`src/rtl/cache_controller_pkg.sv`:
```
// Shared types and default field widths for the cache controller slice.
package cache_controller_pkg;

    localparam int unsigned DefTagSize    = 5;
    localparam int unsigned DefIndexSize  = 8;
    localparam int unsigned DefOffsetSize = 2;
    localparam int unsigned DefDataWidth  = 32;
    localparam int unsigned ChannelWidth  = 2;
    localparam int unsigned NumChannels   = 4;

    typedef enum logic [2:0] {
        StIdle,
        StLookup,
        StFlush,
        StFill,
        StUpdate,
        StRespond
    } state_e;

endpackage

```
`src/rtl/cache_controller_if.sv`:
```
// CPU, tag-store, data-array and main-memory signals of the cache controller.
interface cache_controller_if import cache_controller_pkg::*; #(
    parameter int unsigned TAG_SIZE    = DefTagSize,
    parameter int unsigned INDEX_SIZE  = DefIndexSize,
    parameter int unsigned OFFSET_SIZE = DefOffsetSize,
    parameter int unsigned DATA_WIDTH  = DefDataWidth
);
    localparam int unsigned AddrWidth = TAG_SIZE + INDEX_SIZE + OFFSET_SIZE;

    logic                    cpu_req;
    logic                    cpu_we;
    logic [AddrWidth-1:0]    cpu_addr;
    logic [DATA_WIDTH-1:0]   cpu_wdata;
    logic                    cpu_ready;
    logic [DATA_WIDTH-1:0]   cpu_rdata;

    logic [TAG_SIZE-1:0]     tag;
    logic [INDEX_SIZE-1:0]   index;
    logic                    rewrite_tag;
    logic                    is_hit;
    logic                    need_use_fifo;
    logic [ChannelWidth-1:0] channel;
    logic [ChannelWidth-1:0] fifo_channel;
    logic [TAG_SIZE-1:0]     fifo_tag_for_flush;

    logic                    data_we;
    logic [ChannelWidth-1:0] data_channel;
    logic [OFFSET_SIZE-1:0]  data_offset;
    logic [DATA_WIDTH-1:0]   data_wdata;
    logic [DATA_WIDTH-1:0]   data_rdata;

    logic                    mem_req;
    logic                    mem_we;
    logic [AddrWidth-1:0]    mem_addr;
    logic [DATA_WIDTH-1:0]   mem_wdata;
    logic [DATA_WIDTH-1:0]   mem_rdata;
    logic                    mem_ack;

    modport slave (
        input  cpu_req, cpu_we, cpu_addr, cpu_wdata,
        input  is_hit, need_use_fifo, channel, fifo_channel, fifo_tag_for_flush,
        input  data_rdata, mem_rdata, mem_ack,
        output cpu_ready, cpu_rdata, tag, index, rewrite_tag,
        output data_we, data_channel, data_offset, data_wdata,
        output mem_req, mem_we, mem_addr, mem_wdata
    );

    modport master (
        output cpu_req, cpu_we, cpu_addr, cpu_wdata,
        output is_hit, need_use_fifo, channel, fifo_channel, fifo_tag_for_flush,
        output data_rdata, mem_rdata, mem_ack,
        input  cpu_ready, cpu_rdata, tag, index, rewrite_tag,
        input  data_we, data_channel, data_offset, data_wdata,
        input  mem_req, mem_we, mem_addr, mem_wdata
    );

endinterface

```
`src/rtl/cache_dirty_bits.sv`:
```
// Per-set, per-channel dirty flags with independent set, clear and read ports.
module cache_dirty_bits import cache_controller_pkg::*; #(
    parameter int unsigned INDEX_SIZE = DefIndexSize
) (
    input  logic                    clk,
    input  logic                    not_reset,
    input  logic                    set_en,
    input  logic [INDEX_SIZE-1:0]   set_index,
    input  logic [ChannelWidth-1:0] set_channel,
    input  logic                    clr_en,
    input  logic [INDEX_SIZE-1:0]   clr_index,
    input  logic [ChannelWidth-1:0] clr_channel,
    input  logic [INDEX_SIZE-1:0]   rd_index,
    input  logic [ChannelWidth-1:0] rd_channel,
    output logic                    rd_dirty
);
    localparam int unsigned NumSets = 2 ** INDEX_SIZE;

    logic [NumChannels-1:0] dirty_q [NumSets];

    always_ff @(posedge clk or negedge not_reset) begin
        if (!not_reset) begin
            for (int i = 0; i < NumSets; i++) begin
                dirty_q[i] <= '0;
            end
        end else begin
            if (set_en) begin
                dirty_q[set_index][set_channel] <= 1'b1;
            end
            if (clr_en) begin
                dirty_q[clr_index][clr_channel] <= 1'b0;
            end
        end
    end

    assign rd_dirty = dirty_q[rd_index][rd_channel];

endmodule

```
`src/rtl/cache_controller.sv`:
```
// Write-back cache controller: lookup, victim flush, line fill and tag update sequencing.
module cache_controller import cache_controller_pkg::*; #(
    parameter int unsigned TAG_SIZE    = DefTagSize,
    parameter int unsigned INDEX_SIZE  = DefIndexSize,
    parameter int unsigned OFFSET_SIZE = DefOffsetSize,
    parameter int unsigned DATA_WIDTH  = DefDataWidth
) (
    input logic               clk,
    input logic               not_reset,
    cache_controller_if.slave bus
);
    localparam int unsigned AddrWidth = TAG_SIZE + INDEX_SIZE + OFFSET_SIZE;

    state_e                  state_q, state_d;
    logic                    we_q, we_d;
    logic [AddrWidth-1:0]    addr_q, addr_d;
    logic [DATA_WIDTH-1:0]   wdata_q, wdata_d;
    logic [DATA_WIDTH-1:0]   rdata_q, rdata_d;
    logic [ChannelWidth-1:0] victim_q, victim_d;
    logic [ChannelWidth-1:0] hit_ch_q, hit_ch_d;
    logic [OFFSET_SIZE-1:0]  word_cnt_q, word_cnt_d;

    logic [TAG_SIZE-1:0]     req_tag;
    logic [INDEX_SIZE-1:0]   req_index;
    logic [OFFSET_SIZE-1:0]  req_offset;
    logic                    last_word;
    logic                    victim_dirty;
    logic                    dirty_set;
    logic                    dirty_clr;

    assign req_tag    = addr_q[AddrWidth-1 -: TAG_SIZE];
    assign req_index  = addr_q[OFFSET_SIZE +: INDEX_SIZE];
    assign req_offset = addr_q[OFFSET_SIZE-1:0];
    assign last_word  = &word_cnt_q;

    assign bus.tag       = req_tag;
    assign bus.index     = req_index;
    assign bus.mem_wdata = bus.data_rdata;

    cache_dirty_bits #(
        .INDEX_SIZE (INDEX_SIZE)
    ) u_dirty (
        .clk         (clk),
        .not_reset   (not_reset),
        .set_en      (dirty_set),
        .set_index   (req_index),
        .set_channel (bus.channel),
        .clr_en      (dirty_clr),
        .clr_index   (req_index),
        .clr_channel (victim_q),
        .rd_index    (req_index),
        .rd_channel  (bus.fifo_channel),
        .rd_dirty    (victim_dirty)
    );

    always_ff @(posedge clk or negedge not_reset) begin
        if (!not_reset) begin
            state_q    <= StIdle;
            we_q       <= 1'b0;
            addr_q     <= '0;
            wdata_q    <= '0;
            rdata_q    <= '0;
            victim_q   <= '0;
            hit_ch_q   <= '0;
            word_cnt_q <= '0;
        end else begin
            state_q    <= state_d;
            we_q       <= we_d;
            addr_q     <= addr_d;
            wdata_q    <= wdata_d;
            rdata_q    <= rdata_d;
            victim_q   <= victim_d;
            hit_ch_q   <= hit_ch_d;
            word_cnt_q <= word_cnt_d;
        end
    end

    always_comb begin
        state_d    = state_q;
        we_d       = we_q;
        addr_d     = addr_q;
        wdata_d    = wdata_q;
        rdata_d    = rdata_q;
        victim_d   = victim_q;
        hit_ch_d   = hit_ch_q;
        word_cnt_d = word_cnt_q;

        bus.cpu_ready    = 1'b0;
        bus.cpu_rdata    = rdata_q;
        bus.rewrite_tag  = 1'b0;
        bus.data_we      = 1'b0;
        bus.data_channel = hit_ch_q;
        bus.data_offset  = req_offset;
        bus.data_wdata   = wdata_q;
        bus.mem_req      = 1'b0;
        bus.mem_we       = 1'b0;
        bus.mem_addr     = {req_tag, req_index, word_cnt_q};
        dirty_set        = 1'b0;
        dirty_clr        = 1'b0;

        unique case (state_q)
            StIdle: begin
                if (bus.cpu_req) begin
                    we_d    = bus.cpu_we;
                    addr_d  = bus.cpu_addr;
                    wdata_d = bus.cpu_wdata;
                    state_d = StLookup;
                end
            end
            StLookup: begin
                if (bus.is_hit) begin
                    hit_ch_d         = bus.channel;
                    bus.data_channel = bus.channel;
                    if (we_q) begin
                        bus.data_we = 1'b1;
                        dirty_set   = 1'b1;
                    end
                    state_d = StRespond;
                end else begin
                    victim_d   = bus.fifo_channel;
                    word_cnt_d = '0;
                    state_d    = (bus.need_use_fifo && victim_dirty) ? StFlush : StFill;
                end
            end
            StFlush: begin
                bus.mem_req      = 1'b1;
                bus.mem_we       = 1'b1;
                bus.mem_addr     = {bus.fifo_tag_for_flush, req_index, word_cnt_q};
                bus.data_channel = victim_q;
                bus.data_offset  = word_cnt_q;
                if (bus.mem_ack) begin
                    word_cnt_d = word_cnt_q + 1'b1;
                    if (last_word) begin
                        state_d = StFill;
                    end
                end
            end
            StFill: begin
                bus.mem_req      = 1'b1;
                bus.data_channel = victim_q;
                bus.data_offset  = word_cnt_q;
                bus.data_wdata   = bus.mem_rdata;
                if (bus.mem_ack) begin
                    bus.data_we = 1'b1;
                    word_cnt_d  = word_cnt_q + 1'b1;
                    if (last_word) begin
                        state_d = StUpdate;
                    end
                end
            end
            StUpdate: begin
                // The re-lookup that follows hits and applies any pending write.
                bus.rewrite_tag = 1'b1;
                dirty_clr       = 1'b1;
                state_d         = StLookup;
            end
            StRespond: begin
                bus.cpu_ready = 1'b1;
                bus.cpu_rdata = bus.data_rdata;
                rdata_d       = bus.data_rdata;
                state_d       = StIdle;
            end
            default: begin
                state_d = StIdle;
            end
        endcase
    end

endmodule

```
`src/flat_wrapper.sv`:
```
// flat-port wrapper written by rule: the top's interface ports become plain ports
module cache_controller_flat import cache_controller_pkg::*;
#(
    parameter int unsigned TAG_SIZE    = DefTagSize,
    parameter int unsigned INDEX_SIZE  = DefIndexSize,
    parameter int unsigned OFFSET_SIZE = DefOffsetSize,
    parameter int unsigned DATA_WIDTH  = DefDataWidth
)
  (clk, not_reset, bus_cpu_req, bus_cpu_we, bus_cpu_addr, bus_cpu_wdata, bus_is_hit, bus_need_use_fifo, bus_channel, bus_fifo_channel, bus_fifo_tag_for_flush, bus_data_rdata, bus_mem_rdata, bus_mem_ack, bus_cpu_ready, bus_cpu_rdata, bus_tag, bus_index, bus_rewrite_tag, bus_data_we, bus_data_channel, bus_data_offset, bus_data_wdata, bus_mem_req, bus_mem_we, bus_mem_addr, bus_mem_wdata);
  cache_controller_if #(.TAG_SIZE(TAG_SIZE), .INDEX_SIZE(INDEX_SIZE), .OFFSET_SIZE(OFFSET_SIZE), .DATA_WIDTH(DATA_WIDTH)) bus_i ();
  input logic clk;
  input logic not_reset;
  input wire logic [$bits(bus_i.cpu_req)-1:0] bus_cpu_req;
  input wire logic [$bits(bus_i.cpu_we)-1:0] bus_cpu_we;
  input wire logic [$bits(bus_i.cpu_addr)-1:0] bus_cpu_addr;
  input wire logic [$bits(bus_i.cpu_wdata)-1:0] bus_cpu_wdata;
  input wire logic [$bits(bus_i.is_hit)-1:0] bus_is_hit;
  input wire logic [$bits(bus_i.need_use_fifo)-1:0] bus_need_use_fifo;
  input wire logic [$bits(bus_i.channel)-1:0] bus_channel;
  input wire logic [$bits(bus_i.fifo_channel)-1:0] bus_fifo_channel;
  input wire logic [$bits(bus_i.fifo_tag_for_flush)-1:0] bus_fifo_tag_for_flush;
  input wire logic [$bits(bus_i.data_rdata)-1:0] bus_data_rdata;
  input wire logic [$bits(bus_i.mem_rdata)-1:0] bus_mem_rdata;
  input wire logic [$bits(bus_i.mem_ack)-1:0] bus_mem_ack;
  output wire logic [$bits(bus_i.cpu_ready)-1:0] bus_cpu_ready;
  output wire logic [$bits(bus_i.cpu_rdata)-1:0] bus_cpu_rdata;
  output wire logic [$bits(bus_i.tag)-1:0] bus_tag;
  output wire logic [$bits(bus_i.index)-1:0] bus_index;
  output wire logic [$bits(bus_i.rewrite_tag)-1:0] bus_rewrite_tag;
  output wire logic [$bits(bus_i.data_we)-1:0] bus_data_we;
  output wire logic [$bits(bus_i.data_channel)-1:0] bus_data_channel;
  output wire logic [$bits(bus_i.data_offset)-1:0] bus_data_offset;
  output wire logic [$bits(bus_i.data_wdata)-1:0] bus_data_wdata;
  output wire logic [$bits(bus_i.mem_req)-1:0] bus_mem_req;
  output wire logic [$bits(bus_i.mem_we)-1:0] bus_mem_we;
  output wire logic [$bits(bus_i.mem_addr)-1:0] bus_mem_addr;
  output wire logic [$bits(bus_i.mem_wdata)-1:0] bus_mem_wdata;
  assign bus_i.cpu_req = bus_cpu_req;
  assign bus_i.cpu_we = bus_cpu_we;
  assign bus_i.cpu_addr = bus_cpu_addr;
  assign bus_i.cpu_wdata = bus_cpu_wdata;
  assign bus_i.is_hit = bus_is_hit;
  assign bus_i.need_use_fifo = bus_need_use_fifo;
  assign bus_i.channel = bus_channel;
  assign bus_i.fifo_channel = bus_fifo_channel;
  assign bus_i.fifo_tag_for_flush = bus_fifo_tag_for_flush;
  assign bus_i.data_rdata = bus_data_rdata;
  assign bus_i.mem_rdata = bus_mem_rdata;
  assign bus_i.mem_ack = bus_mem_ack;
  assign bus_cpu_ready = bus_i.cpu_ready;
  assign bus_cpu_rdata = bus_i.cpu_rdata;
  assign bus_tag = bus_i.tag;
  assign bus_index = bus_i.index;
  assign bus_rewrite_tag = bus_i.rewrite_tag;
  assign bus_data_we = bus_i.data_we;
  assign bus_data_channel = bus_i.data_channel;
  assign bus_data_offset = bus_i.data_offset;
  assign bus_data_wdata = bus_i.data_wdata;
  assign bus_mem_req = bus_i.mem_req;
  assign bus_mem_we = bus_i.mem_we;
  assign bus_mem_addr = bus_i.mem_addr;
  assign bus_mem_wdata = bus_i.mem_wdata;
  cache_controller #(.TAG_SIZE(TAG_SIZE), .INDEX_SIZE(INDEX_SIZE), .OFFSET_SIZE(OFFSET_SIZE), .DATA_WIDTH(DATA_WIDTH)) u_core (.clk(clk), .not_reset(not_reset), .bus(bus_i));
endmodule
```
`config.mk`:
```
export PLATFORM = ihp-sg13g2
export DESIGN_NAME = cache_controller_flat
export DESIGN_NICKNAME = d
export VERILOG_FILES = /design/src/rtl/cache_controller_pkg.sv /design/src/rtl/cache_controller_if.sv /design/src/rtl/cache_dirty_bits.sv /design/src/rtl/cache_controller.sv /design/src/flat_wrapper.sv
export SDC_FILE = /design/constraint.sdc
export NUM_CORES = 2
export LEC_CHECK = 0
export BUFFER_PORTS_ARGS = -buffer_cell sg13g2_buf_2
export CORE_UTILIZATION = 60
export DETAILED_ROUTE_END_ITERATION = 10
export GPL_ROUTABILITY_DRIVEN = 0
export GPL_TIMING_DRIVEN = 0
export PLACE_DENSITY = 0.83
export SLEW_MARGIN = 25
export SYNTH_ARGS = -nofsm -noshare
export SYNTH_HDL_FRONTEND = slang
export SYNTH_HIERARCHICAL = 1
export SYNTH_SLANG_ARGS = --single-unit
```
`constraint.sdc`:
```
create_clock -name clk -period 2.05 [get_ports clk]
set_input_delay 0.5125 -clock clk [delete_from_list [all_inputs] [get_ports clk]]
set_output_delay 0.5125 -clock clk [all_outputs]
set_load 0.02 [all_outputs]
```
`ihp-sg13g2_excerpts/config.mk`:
```
# Excerpt of ihp-sg13g2/config.mk
# The design's config.mk overrides what is set with ?=.
export DONT_USE_CELLS += \
sg13g2_lgcp_1 \
sg13g2_sighold \
sg13g2_slgcp_1 \
sg13g2_dfrbp_2
export CORE_MARGIN ?= 17.5
export PLACE_DENSITY ?= 0.65
export MIN_ROUTING_LAYER    ?= Metal2
export MAX_ROUTING_LAYER    ?= Metal5
```
`ihp-sg13g2_excerpts/tech.lef`:
```
# Excerpt of ihp-sg13g2/lef/sg13g2_tech.lef
LAYER Metal2
  TYPE ROUTING ;
  DIRECTION VERTICAL ;
  PITCH 0.48 ;
  WIDTH 0.20 ;
END Metal2
LAYER Metal3
  TYPE ROUTING ;
  DIRECTION HORIZONTAL ;
  PITCH 0.42 ;
  WIDTH 0.20 ;
END Metal3
LAYER Metal4
  TYPE ROUTING ;
  DIRECTION VERTICAL ;
  PITCH 0.48 ;
  WIDTH 0.20 ;
END Metal4
LAYER Metal5
  TYPE ROUTING ;
  DIRECTION HORIZONTAL ;
  PITCH 0.42 ;
  WIDTH 0.20 ;
END Metal5
# Excerpt of ihp-sg13g2/lef/sg13g2_stdcell.lef
SITE CoreSite
  CLASS CORE ;
  SIZE 0.48 BY 3.78 ;
END CoreSite
```
`ihp-sg13g2_excerpts/setRC.tcl`:
```
# Excerpt of ihp-sg13g2/setRC.tcl
# kohm/um and pF/um, for estimates until the routed wires are extracted.
set_layer_rc -layer Metal2 -resistance 2.53519E-03 -capacitance 1.69121E-04
set_layer_rc -layer Metal3 -resistance 1.54329E-03 -capacitance 1.82832E-04
set_layer_rc -layer Metal4 -resistance 6.31424E-04 -capacitance 1.66454E-04
set_layer_rc -layer Metal5 -resistance 6.84051E-04 -capacitance 8.57431E-05
set_wire_rc -signal -resistance 2.07259E-03 -capacitance 1.73072E-04
set_wire_rc -clock -resistance 2.48603E-03 -capacitance 1.44812E-04
```
`ihp-sg13g2_excerpts/cells.lib`:
```
/* Parts of the Liberty data used for synthesis and timing (excerpt, values as in the source).
   Cells: for some kinds of gate, the type with the most total area after synthesis. It also covers
   part of the worst setup path after layout. Delay tables are given for some arcs of that path.
   Further tables are examples, with their first few index points only. Other cells, attributes and
   tables are omitted. */
/* ihp-sg13g2/lib/sg13g2_stdcell_typ_1p20V_25C.lib */
library (sg13g2_stdcell_typ_1p20V_25C) {
  delay_model : table_lookup;
  capacitive_load_unit (1,pf);
  leakage_power_unit : "1pW";
  time_unit : "1ns";
  voltage_unit : "1V";
  nom_temperature : 25;
  nom_voltage : 1.2;
  operating_conditions (sg13g2_stdcell_typ_1p20V_25C) {
    process : 1;
    temperature : 25;
    voltage : 1.2;
  }
  lu_table_template (TIMING_DELAY_7x7ds1) {
    variable_1 : input_net_transition;
    variable_2 : total_output_net_capacitance;
  }
  power_lut_template (passive_POWER_7x1ds1) {
    variable_1 : input_transition_time;
  }
  cell (sg13g2_a21oi_1) {
    area : 9.072;
    cell_leakage_power : 114.477;
    pin (Y) {
      direction : "output";
      function : "!((A1*A2)+B1)";
    }
    pin (A1) {
      direction : "input";
      capacitance : 0.00301392;
    }
    pin (A2) {
      direction : "input";
      capacitance : 0.00304949;
    }
    pin (B1) {
      direction : "input";
      capacitance : 0.00287829;
    }
  }
  cell (sg13g2_a21oi_2) {
    area : 14.5152;
    pin (Y) {
      direction : "output";
      function : "!((A1*A2)+B1)";
      timing () {
        related_pin : "A2";
        timing_sense : negative_unate;
        timing_type : combinational;
        cell_fall (TIMING_DELAY_7x7ds1) {
          index_1 ("0.0186, 0.0966, 0.174, 0.3294, 0.6408, 1.263, 2.5074");
          index_2 ("0.001, 0.0468, 0.078, 0.1296, 0.216, 0.36, 0.6");
          values ( \
            "0.0407251, 0.137925, 0.202065, 0.307787, 0.48467, 0.778815, 1.269", \
            "0.0687005, 0.175312, 0.239961, 0.345859, 0.522582, 0.817359, 1.30722", \
            "0.0866366, 0.20758, 0.274904, 0.381935, 0.558917, 0.853367, 1.34405", \
            "0.11129, 0.26087, 0.336004, 0.449969, 0.630277, 0.925324, 1.41572", \
            "0.144108, 0.344108, 0.436008, 0.566609, 0.763178, 1.06845, 1.56157", \
            "0.187736, 0.467709, 0.587161, 0.751876, 0.984449, 1.32542, 1.84446", \
            "0.247789, 0.635837, 0.80511, 1.02643, 1.32488, 1.7403, 2.3329" \
          );
        }
      }
    }
    pin (A1) {
      direction : "input";
      capacitance : 0.00581304;
    }
    pin (A2) {
      direction : "input";
      capacitance : 0.00608028;
    }
    pin (B1) {
      direction : "input";
      capacitance : 0.00564011;
    }
  }
  cell (sg13g2_buf_1) {
    area : 7.2576;
    pin (X) {
      direction : "output";
      function : "A";
      timing () {
        related_pin : "A";
        timing_sense : positive_unate;
        timing_type : combinational;
        cell_rise (TIMING_DELAY_7x7ds1) {
          index_1 ("0.0186, 0.0966, 0.174, 0.3294, 0.6408, 1.263, 2.5074");
          index_2 ("0.001, 0.0234, 0.039, 0.0648, 0.108, 0.18, 0.3");
          values ( \
            "0.0497009, 0.115315, 0.158891, 0.230819, 0.350969, 0.551218, 0.884669", \
            "0.0829743, 0.149228, 0.192875, 0.26469, 0.385024, 0.585176, 0.91895", \
            "0.103788, 0.170779, 0.214343, 0.286279, 0.406452, 0.606907, 0.940268", \
            "0.132908, 0.202704, 0.246186, 0.317797, 0.437829, 0.63809, 0.971759", \
            "0.172056, 0.249008, 0.292117, 0.363637, 0.483223, 0.683356, 1.01661", \
            "0.224761, 0.315172, 0.358203, 0.429152, 0.5489, 0.747993, 1.08054", \
            "0.295565, 0.406667, 0.45348, 0.525325, 0.64542, 0.845755, 1.1786" \
          );
        }
      }
    }
    pin (A) {
      direction : "input";
      capacitance : 0.00226339;
    }
  }
  cell (sg13g2_dfrbpq_1) {
    area : 48.9888;
    cell_leakage_power : 510.516;
    pin (Q) {
      direction : "output";
      function : "IQ";
    }
    pin (CLK) {
      direction : "input";
      capacitance : 0.00276968;
      internal_power () {
        rise_power (passive_POWER_7x1ds1) {
          index_1 ("0.0186, 0.0966");
          values ( \
            "0.0110468, 0.0106605" \
          );
        }
      }
    }
    pin (D) {
      direction : "input";
      capacitance : 0.00141962;
    }
    pin (RESET_B) {
      direction : "input";
      capacitance : 0.00508666;
    }
    ff (IQ,IQN) {
      clear : "RESET_B'";
      clocked_on : "CLK";
      next_state : "D";
    }
  }
  cell (sg13g2_dfrbpq_2) {
    area : 50.8032;
    pin (Q) {
      direction : "output";
      function : "IQ";
      timing () {
        related_pin : "CLK";
        timing_sense : non_unate;
        timing_type : rising_edge;
        cell_fall (TIMING_DELAY_7x7ds1) {
          index_1 ("0.0186, 0.0966, 0.174, 0.3294, 0.6408, 1.263, 2.5074");
          index_2 ("0.001, 0.0468, 0.078, 0.1296, 0.216, 0.36, 0.6");
          values ( \
            "0.166796, 0.229169, 0.264228, 0.321604, 0.417295, 0.576601, 0.841756", \
            "0.204373, 0.266674, 0.301771, 0.359087, 0.454836, 0.614001, 0.879566", \
            "0.229688, 0.291984, 0.327085, 0.384473, 0.480137, 0.639458, 0.904642", \
            "0.266348, 0.328652, 0.363775, 0.42114, 0.516847, 0.676008, 0.941281", \
            "0.317347, 0.379652, 0.414753, 0.472102, 0.567793, 0.727, 0.992259", \
            "0.386113, 0.448498, 0.483598, 0.540978, 0.636648, 0.795895, 1.06114", \
            "0.47277, 0.535037, 0.570129, 0.627507, 0.723248, 0.882508, 1.14765" \
          );
        }
      }
    }
    pin (CLK) {
      direction : "input";
      capacitance : 0.00277906;
    }
    pin (D) {
      direction : "input";
      capacitance : 0.00142328;
    }
    pin (RESET_B) {
      direction : "input";
      capacitance : 0.00513072;
    }
    ff (IQ,IQN) {
      clear : "RESET_B'";
      clocked_on : "CLK";
      next_state : "D";
    }
  }
  cell (sg13g2_mux4_1) {
    area : 38.1024;
    cell_leakage_power : 464.975;
    pin (X) {
      direction : "output";
      function : "(A0*(!S0*!S1))+(A1*(S0*!S1))+(A2*(!S0*S1))+(A3*(S0*S1))";
    }
    pin (A0) {
      direction : "input";
      capacitance : 0.0027824;
    }
    pin (A1) {
      direction : "input";
      capacitance : 0.00275974;
    }
    pin (A2) {
      direction : "input";
      capacitance : 0.00278105;
    }
    pin (A3) {
      direction : "input";
      capacitance : 0.00284281;
    }
    pin (S0) {
      direction : "input";
      capacitance : 0.00824878;
    }
    pin (S1) {
      direction : "input";
      capacitance : 0.00501805;
    }
  }
}
```
---- Use of the excerpt's cells after synthesis ----
cells by type
  library cell                   number  area (µm²)
  dfrbpq_1                       1113    54524.5
  a21oi_1                        2083    18897.0
  mux4_1                         236     8992.2
  buf_1                          302     2191.8
  types not in the excerpt (31)  1514    16837.7
  total                          5248    101443.2

---- Worst setup path after layout, arc by arc ----
Extracted parasitics: loads include the wires, and delays are computed at the effective capacitance, not at the whole load.
launch
  path kind ............................... register -> register
  launch clock arrival .................... 0.4450 ns
arcs
  library cell  pins      edges         wire delay to the input (ns)  input transition (ns)  output load (pF)  arc delay (ns)  arrival at the output (ns)
  dfrbpq_2      CLK -> Q  rise -> fall  0.0000                        0.0244                 0.0252            0.2013          0.6463
  buf_8         A -> X    fall -> fall  0.0020                        0.0514                 0.0325            0.0884          0.7368
  buf_8         A -> X    fall -> fall  0.0050                        0.0291                 0.0283            0.0771          0.8188
  buf_8         A -> X    fall -> fall  0.0023                        0.0260                 0.1338            0.0898          0.9109
  nor2_1        B -> Y    fall -> rise  0.0198                        0.0793                 0.0049            0.0779          1.0086
  buf_4         A -> X    rise -> rise  0.0004                        0.0675                 0.1133            0.1774          1.1863
  buf_16        A -> X    rise -> rise  0.0183                        0.1297                 0.0250            0.1086          1.3132
  buf_1         A -> X    rise -> rise  0.0022                        0.0256                 0.0918            0.3031          1.6185
  nand3_1       A -> Y    rise -> fall  0.0034                        0.3748                 0.0159            0.2532          1.8750
  nand4_1       B -> Y    fall -> rise  0.0011                        0.2098                 0.0170            0.1549          2.0311
  o21ai_1       B1 -> Y   rise -> fall  0.0026                        0.1210                 0.0069            0.0864          2.1200
  o21ai_1       A2 -> Y   fall -> rise  0.0010                        0.0666                 0.0061            0.1134          2.2344
  nand4_1       B -> Y    rise -> fall  0.0004                        0.0989                 0.0228            0.2747          2.5095
  nand3_1       C -> Y    fall -> rise  0.0041                        0.2819                 0.0080            0.1326          2.6462
  a22oi_1       B1 -> Y   rise -> fall  0.0010                        0.0976                 0.0536            0.2835          2.9306
  nand3_1       C -> Y    fall -> rise  0.0188                        0.3246                 0.0141            0.1763          3.1258
  a21oi_2       A2 -> Y   rise -> fall  0.0014                        0.1319                 0.0120            0.1038          3.2310
  a21oi_2       A2 -> Y   fall -> rise  0.0009                        0.0653                 0.0077            0.0877          3.3196
end of the path
  arrival time ............................ 3.3201 ns
  required time ........................... 2.3687 ns
  slack ................................... -0.9514 ns

==> results.sh <==
export IMPL_hold_path_class="in2reg"
export IMPL_powerDensity_nw_per_um2=681.9
export IMPL_fp_dieW_microns=446.2
export IMPL_crit_path_cell_trace="buf_8, buf_8, buf_8, nor2_1, buf_4, buf_16, buf_1, nand3_1, nand4_1, o21ai_1, o21ai_1, nand4_1, nand3_1, a22oi_1, nand3_1, a21oi_2, a21oi_2"
export IMPL_drt_iter0_drc=9515
export IMPL_cp_required_ns=2.37
export IMPL_failed_checks="design-rule violations, max-fanout violations, negative setup slack"
export IMPL_syn_nets=5375
export IMPL_tritoncts="done"
export IMPL_die_y_microns=446.2
export IMPL_pin_count=260
export IMPL_switchingPower_w=0.02439
export IMPL_p_int_w=0.06020
export IMPL_grt_pass1_wl_microns=514300
export IMPL_synth_area_per_cell_sq_um=19.33
export IMPL_vias_per_cell=9.305
export IMPL_fanout_violations=1
export IMPL_fmax_mhz=333.2
export IMPL_max_slew_worst_pin_slew_ns=0.4934
export IMPL_critPathMaxFanout=8
export IMPL_synth_seq_cells=1113
export IMPL_core_area_sq_um=167700
export IMPL_cts_clk_slew_worst_paths_ns=0.03
export IMPL_power_frac_clock=0.255
export IMPL_syn_inst=5248
export IMPL_synth_top_area_share=0.5375
export IMPL_antenna_cells=0
export IMPL_num_rows=108
export IMPL_seqPwrFrac=0.378
export IMPL_end_kind="register"
export IMPL_grt_usage=0.2377
export IMPL_design_area_sq_um=124100
export IMPL_slowest_delay_ns=0.30
export IMPL_ant_nets=0
export IMPL_hold_viol=0
export IMPL_start_util=0.6048
export IMPL_ys_seq_area_frac=0.5375
export IMPL_outcome="complete, but fails checks"
export IMPL_drv_slew=0
export IMPL_critPathLaunchType="register"
export IMPL_final_util=0.7397
export IMPL_via_count=59860
export IMPL_skew_ns=0.02842
export IMPL_grt_pass1_vias=54000
export IMPL_setup_violations=451
export IMPL_cts_path_max_buffers=4
export IMPL_cts_htree_levels=5
export IMPL_leakagePower_nw=3999
export IMPL_ys_types=35
export IMPL_yosysTopAreaCell="dfrbpq_1"
export IMPL_root_buffer="buf_16"
export IMPL_syn_area_sq_um=101400
export IMPL_maxCapViolations=0
export IMPL_clock_latency_ns=0.45
export IMPL_pwr_share_comb=0.367
export IMPL_tap_cells=0
export IMPL_drive_above_1_share=0.2139
export IMPL_nets=6548
export IMPL_dp_hpwl_microns=264700
export IMPL_drt_pass1_iter_count=11
export IMPL_critPathArrivalTime_ns=3.32
export IMPL_maxSlewHeadroom=0.8032
export IMPL_clock_sinks=1113
export IMPL_slowest_stage="buf_1"
export IMPL_wl_per_cell_microns=61.90
export IMPL_rsz0062_at_grt="true"
export IMPL_setup_slack_ns=-0.9514
export IMPL_swShare=0.2884
export IMPL_min_period_over_period=1.464
export IMPL_routed_wl_microns=398200
export IMPL_critical_path_class="reg2reg"
export IMPL_dpl_cell_area_sq_um=108000
export IMPL_fin_crit_ns=3.001
export IMPL_antenna_found_initial=0
export IMPL_area_delta_synth_final_pct=22.30
export IMPL_fillCellCount=5659
export IMPL_dieArea_sq_um=199100
export IMPL_ir_worst_vdd_v=0.01843
export IMPL_io_buffers=259
export IMPL_overflow=0
export IMPL_drc=7
export IMPL_synthFlopType="dfrbpq_1"
export IMPL_numCtsBuffers=189
export IMPL_synth_warnings=5
export IMPL_grt_max_degree=17
export IMPL_synth_area_leaders="dfrbpq_1, a21oi_1, mux4_1, nor2_1, mux2_1"
## state kept, by name, summed over array words and instances, names as in the netlist
signal	cells
u_core/addr_q	15
u_core/hit_ch_q	2
u_core/rdata_q	32
u_core/state_q	3
u_core/u_dirty/dirty_q	1024
u_core/victim_q	2
u_core/wdata_q	32
u_core/we_q	1
u_core/word_cnt_q	2
## cells in the final DEF, fill, tap and decap left out, types with 6 or more instances in the layout
| master | synthesis | routed |
|---|---|---|
| a21oi_1 | 2083 | 2072 |
| dfrbpq_1 | 1113 | 1103 |
| buf_1 | 302 | 648 |
| buf_2 | 91 | 485 |
| nor2_1 | 473 | 355 |
| buf_16 | 20 | 307 |
| mux4_1 | 236 | 236 |
| nor2_2 | 93 | 211 |
| buf_4 | 95 | 185 |
| mux2_1 | 173 | 169 |
| buf_8 | 57 | 124 |
| nand2_1 | 99 | 95 |
| nand3_1 | 67 | 67 |
| o21ai_1 | 58 | 58 |
| nand2b_1 | 57 | 55 |
| a22oi_1 | 45 | 45 |
| nand4_1 | 32 | 32 |
| nor2b_1 | 37 | 31 |
| nor3_1 | 15 | 14 |
| nor2b_2 | 7 | 13 |
| a221oi_1 | 12 | 12 |
| nor4_1 | 16 | 12 |
| inv_1 | 11 | 11 |
| a21oi_2 | 0 | 11 |
| and2_1 | 13 | 10 |
| or2_1 | 10 | 10 |
| dfrbpq_2 | 0 | 10 |
| a21o_1 | 9 | 9 |
| nand2_2 | 2 | 6 |
## power groups by stage
stage                     clock network (W)  registers, W  logic [W]
after floorplan                           0        0.0318     0.0142
after global placement                    0        0.0333     0.0219
after detailed placement                  0        0.0321     0.0243
after CTS                            0.0211        0.0318     0.0279
after global routing                 0.0220        0.0320     0.0306
final                                0.0216        0.0320     0.0311
## metal layers
metal   vias to the layer above  wire (microns)  GRT usage
Metal1                    22520               -          -
Metal5                        -           22020    0.02795
Metal4                     1757           87540     0.1124
Metal2                    27550          134000     0.4664
Metal3                     8039          154700     0.3604
## cells in the mapped netlist (all sizes together), types with 32 or more instances
| master | n |
|---|---|
| a21oi | 2083 |
| dfrbpq | 1113 |
| nor2 | 566 |
| buf | 565 |
| mux4 | 236 |
| mux2 | 173 |
| nand2 | 101 |
| nand3 | 67 |
| nand2b | 58 |
| o21ai | 58 |
| a22oi | 45 |
| nor2b | 44 |
| nand4 | 32 |
## area by class of cell
| class | instances | area, sq um | area share |
|---|---|---|---|
| plain buffers | 555 | 7492 | 0.06038 |
| multi-input cells | 3555 | 40780 | 0.3287 |
| clock buffers | 202 | 9163 | 0.07385 |
| flip-flops and latches | 1113 | 54540 | 0.4396 |
| clock inverters | 1 | 5.443 | 0.00004387 |
| repair buffers | 992 | 11980 | 0.09659 |
| inverters | 15 | 101.6 | 0.0008189 |
## per-stage QoR
step	TNS (ns)	hold WS (ns)	setup slack (ns)	power (W)	std cells
floorplan	0	0.2591	0.3575	0.04595	5248
global placement	-	0.2694	-11.99	0.05517	5507
detailed placement	-575.55	0.2725	-3.194	0.05638	6089
CTS	-0.8794	0.2092	-0.6709	0.08087	6411
global route	-18.75	0.1957	-0.9483	0.08465	6433
finish	-18.30	0.2607	-0.9514	0.08460	6433
## cells by family after synthesis
group,Yosys count,share of synthesized area
AOI/OAI and AO/OA,2207,0.1991
DFF,1113,0.5375
and+or+nand+nor,939,0.07739
buffers and inverters,580,0.06641
muxes,409,0.1196
## repair_timing
action,in CTS,in global routing
setup endpoints to repair,1097,688
hold buffers,0,0
pin swaps,45,31
resized for setup,601,306
setup buffers,128,33
## worst max-delay path: cells and delay by family, from the launching register on
kind,cells,cell delay [ns]
DFF,1,0.20
AOI/OAI and AO/OA,5,0.67
and+or+nand+nor,6,1.06
buffers and inverters,6,0.85
## worst paths after layout
check | from | endpoint | slack, ns | depth (start not counted)
setup / recovery | u_core/addr_q[3] | u_core/state_q[0] | -0.95 | 17
hold / removal | bus_cpu_wdata[25] | u_core/wdata_q[25] | 0.26 | 2
setup reg to reg | u_core/addr_q[3] | u_core/state_q[0] | -0.95 | 17
hold reg to reg | u_core/u_dirty/dirty_q[582] | u_core/u_dirty/dirty_q[582] | 0.28 | 2
max in group asynchronous | not_reset | u_core/u_dirty/dirty_q[864] | -0.09 | 8
min in group asynchronous | not_reset | u_core/u_dirty/dirty_q[99] | 0.92 | 4
Power figures use the tool's default switching activity.
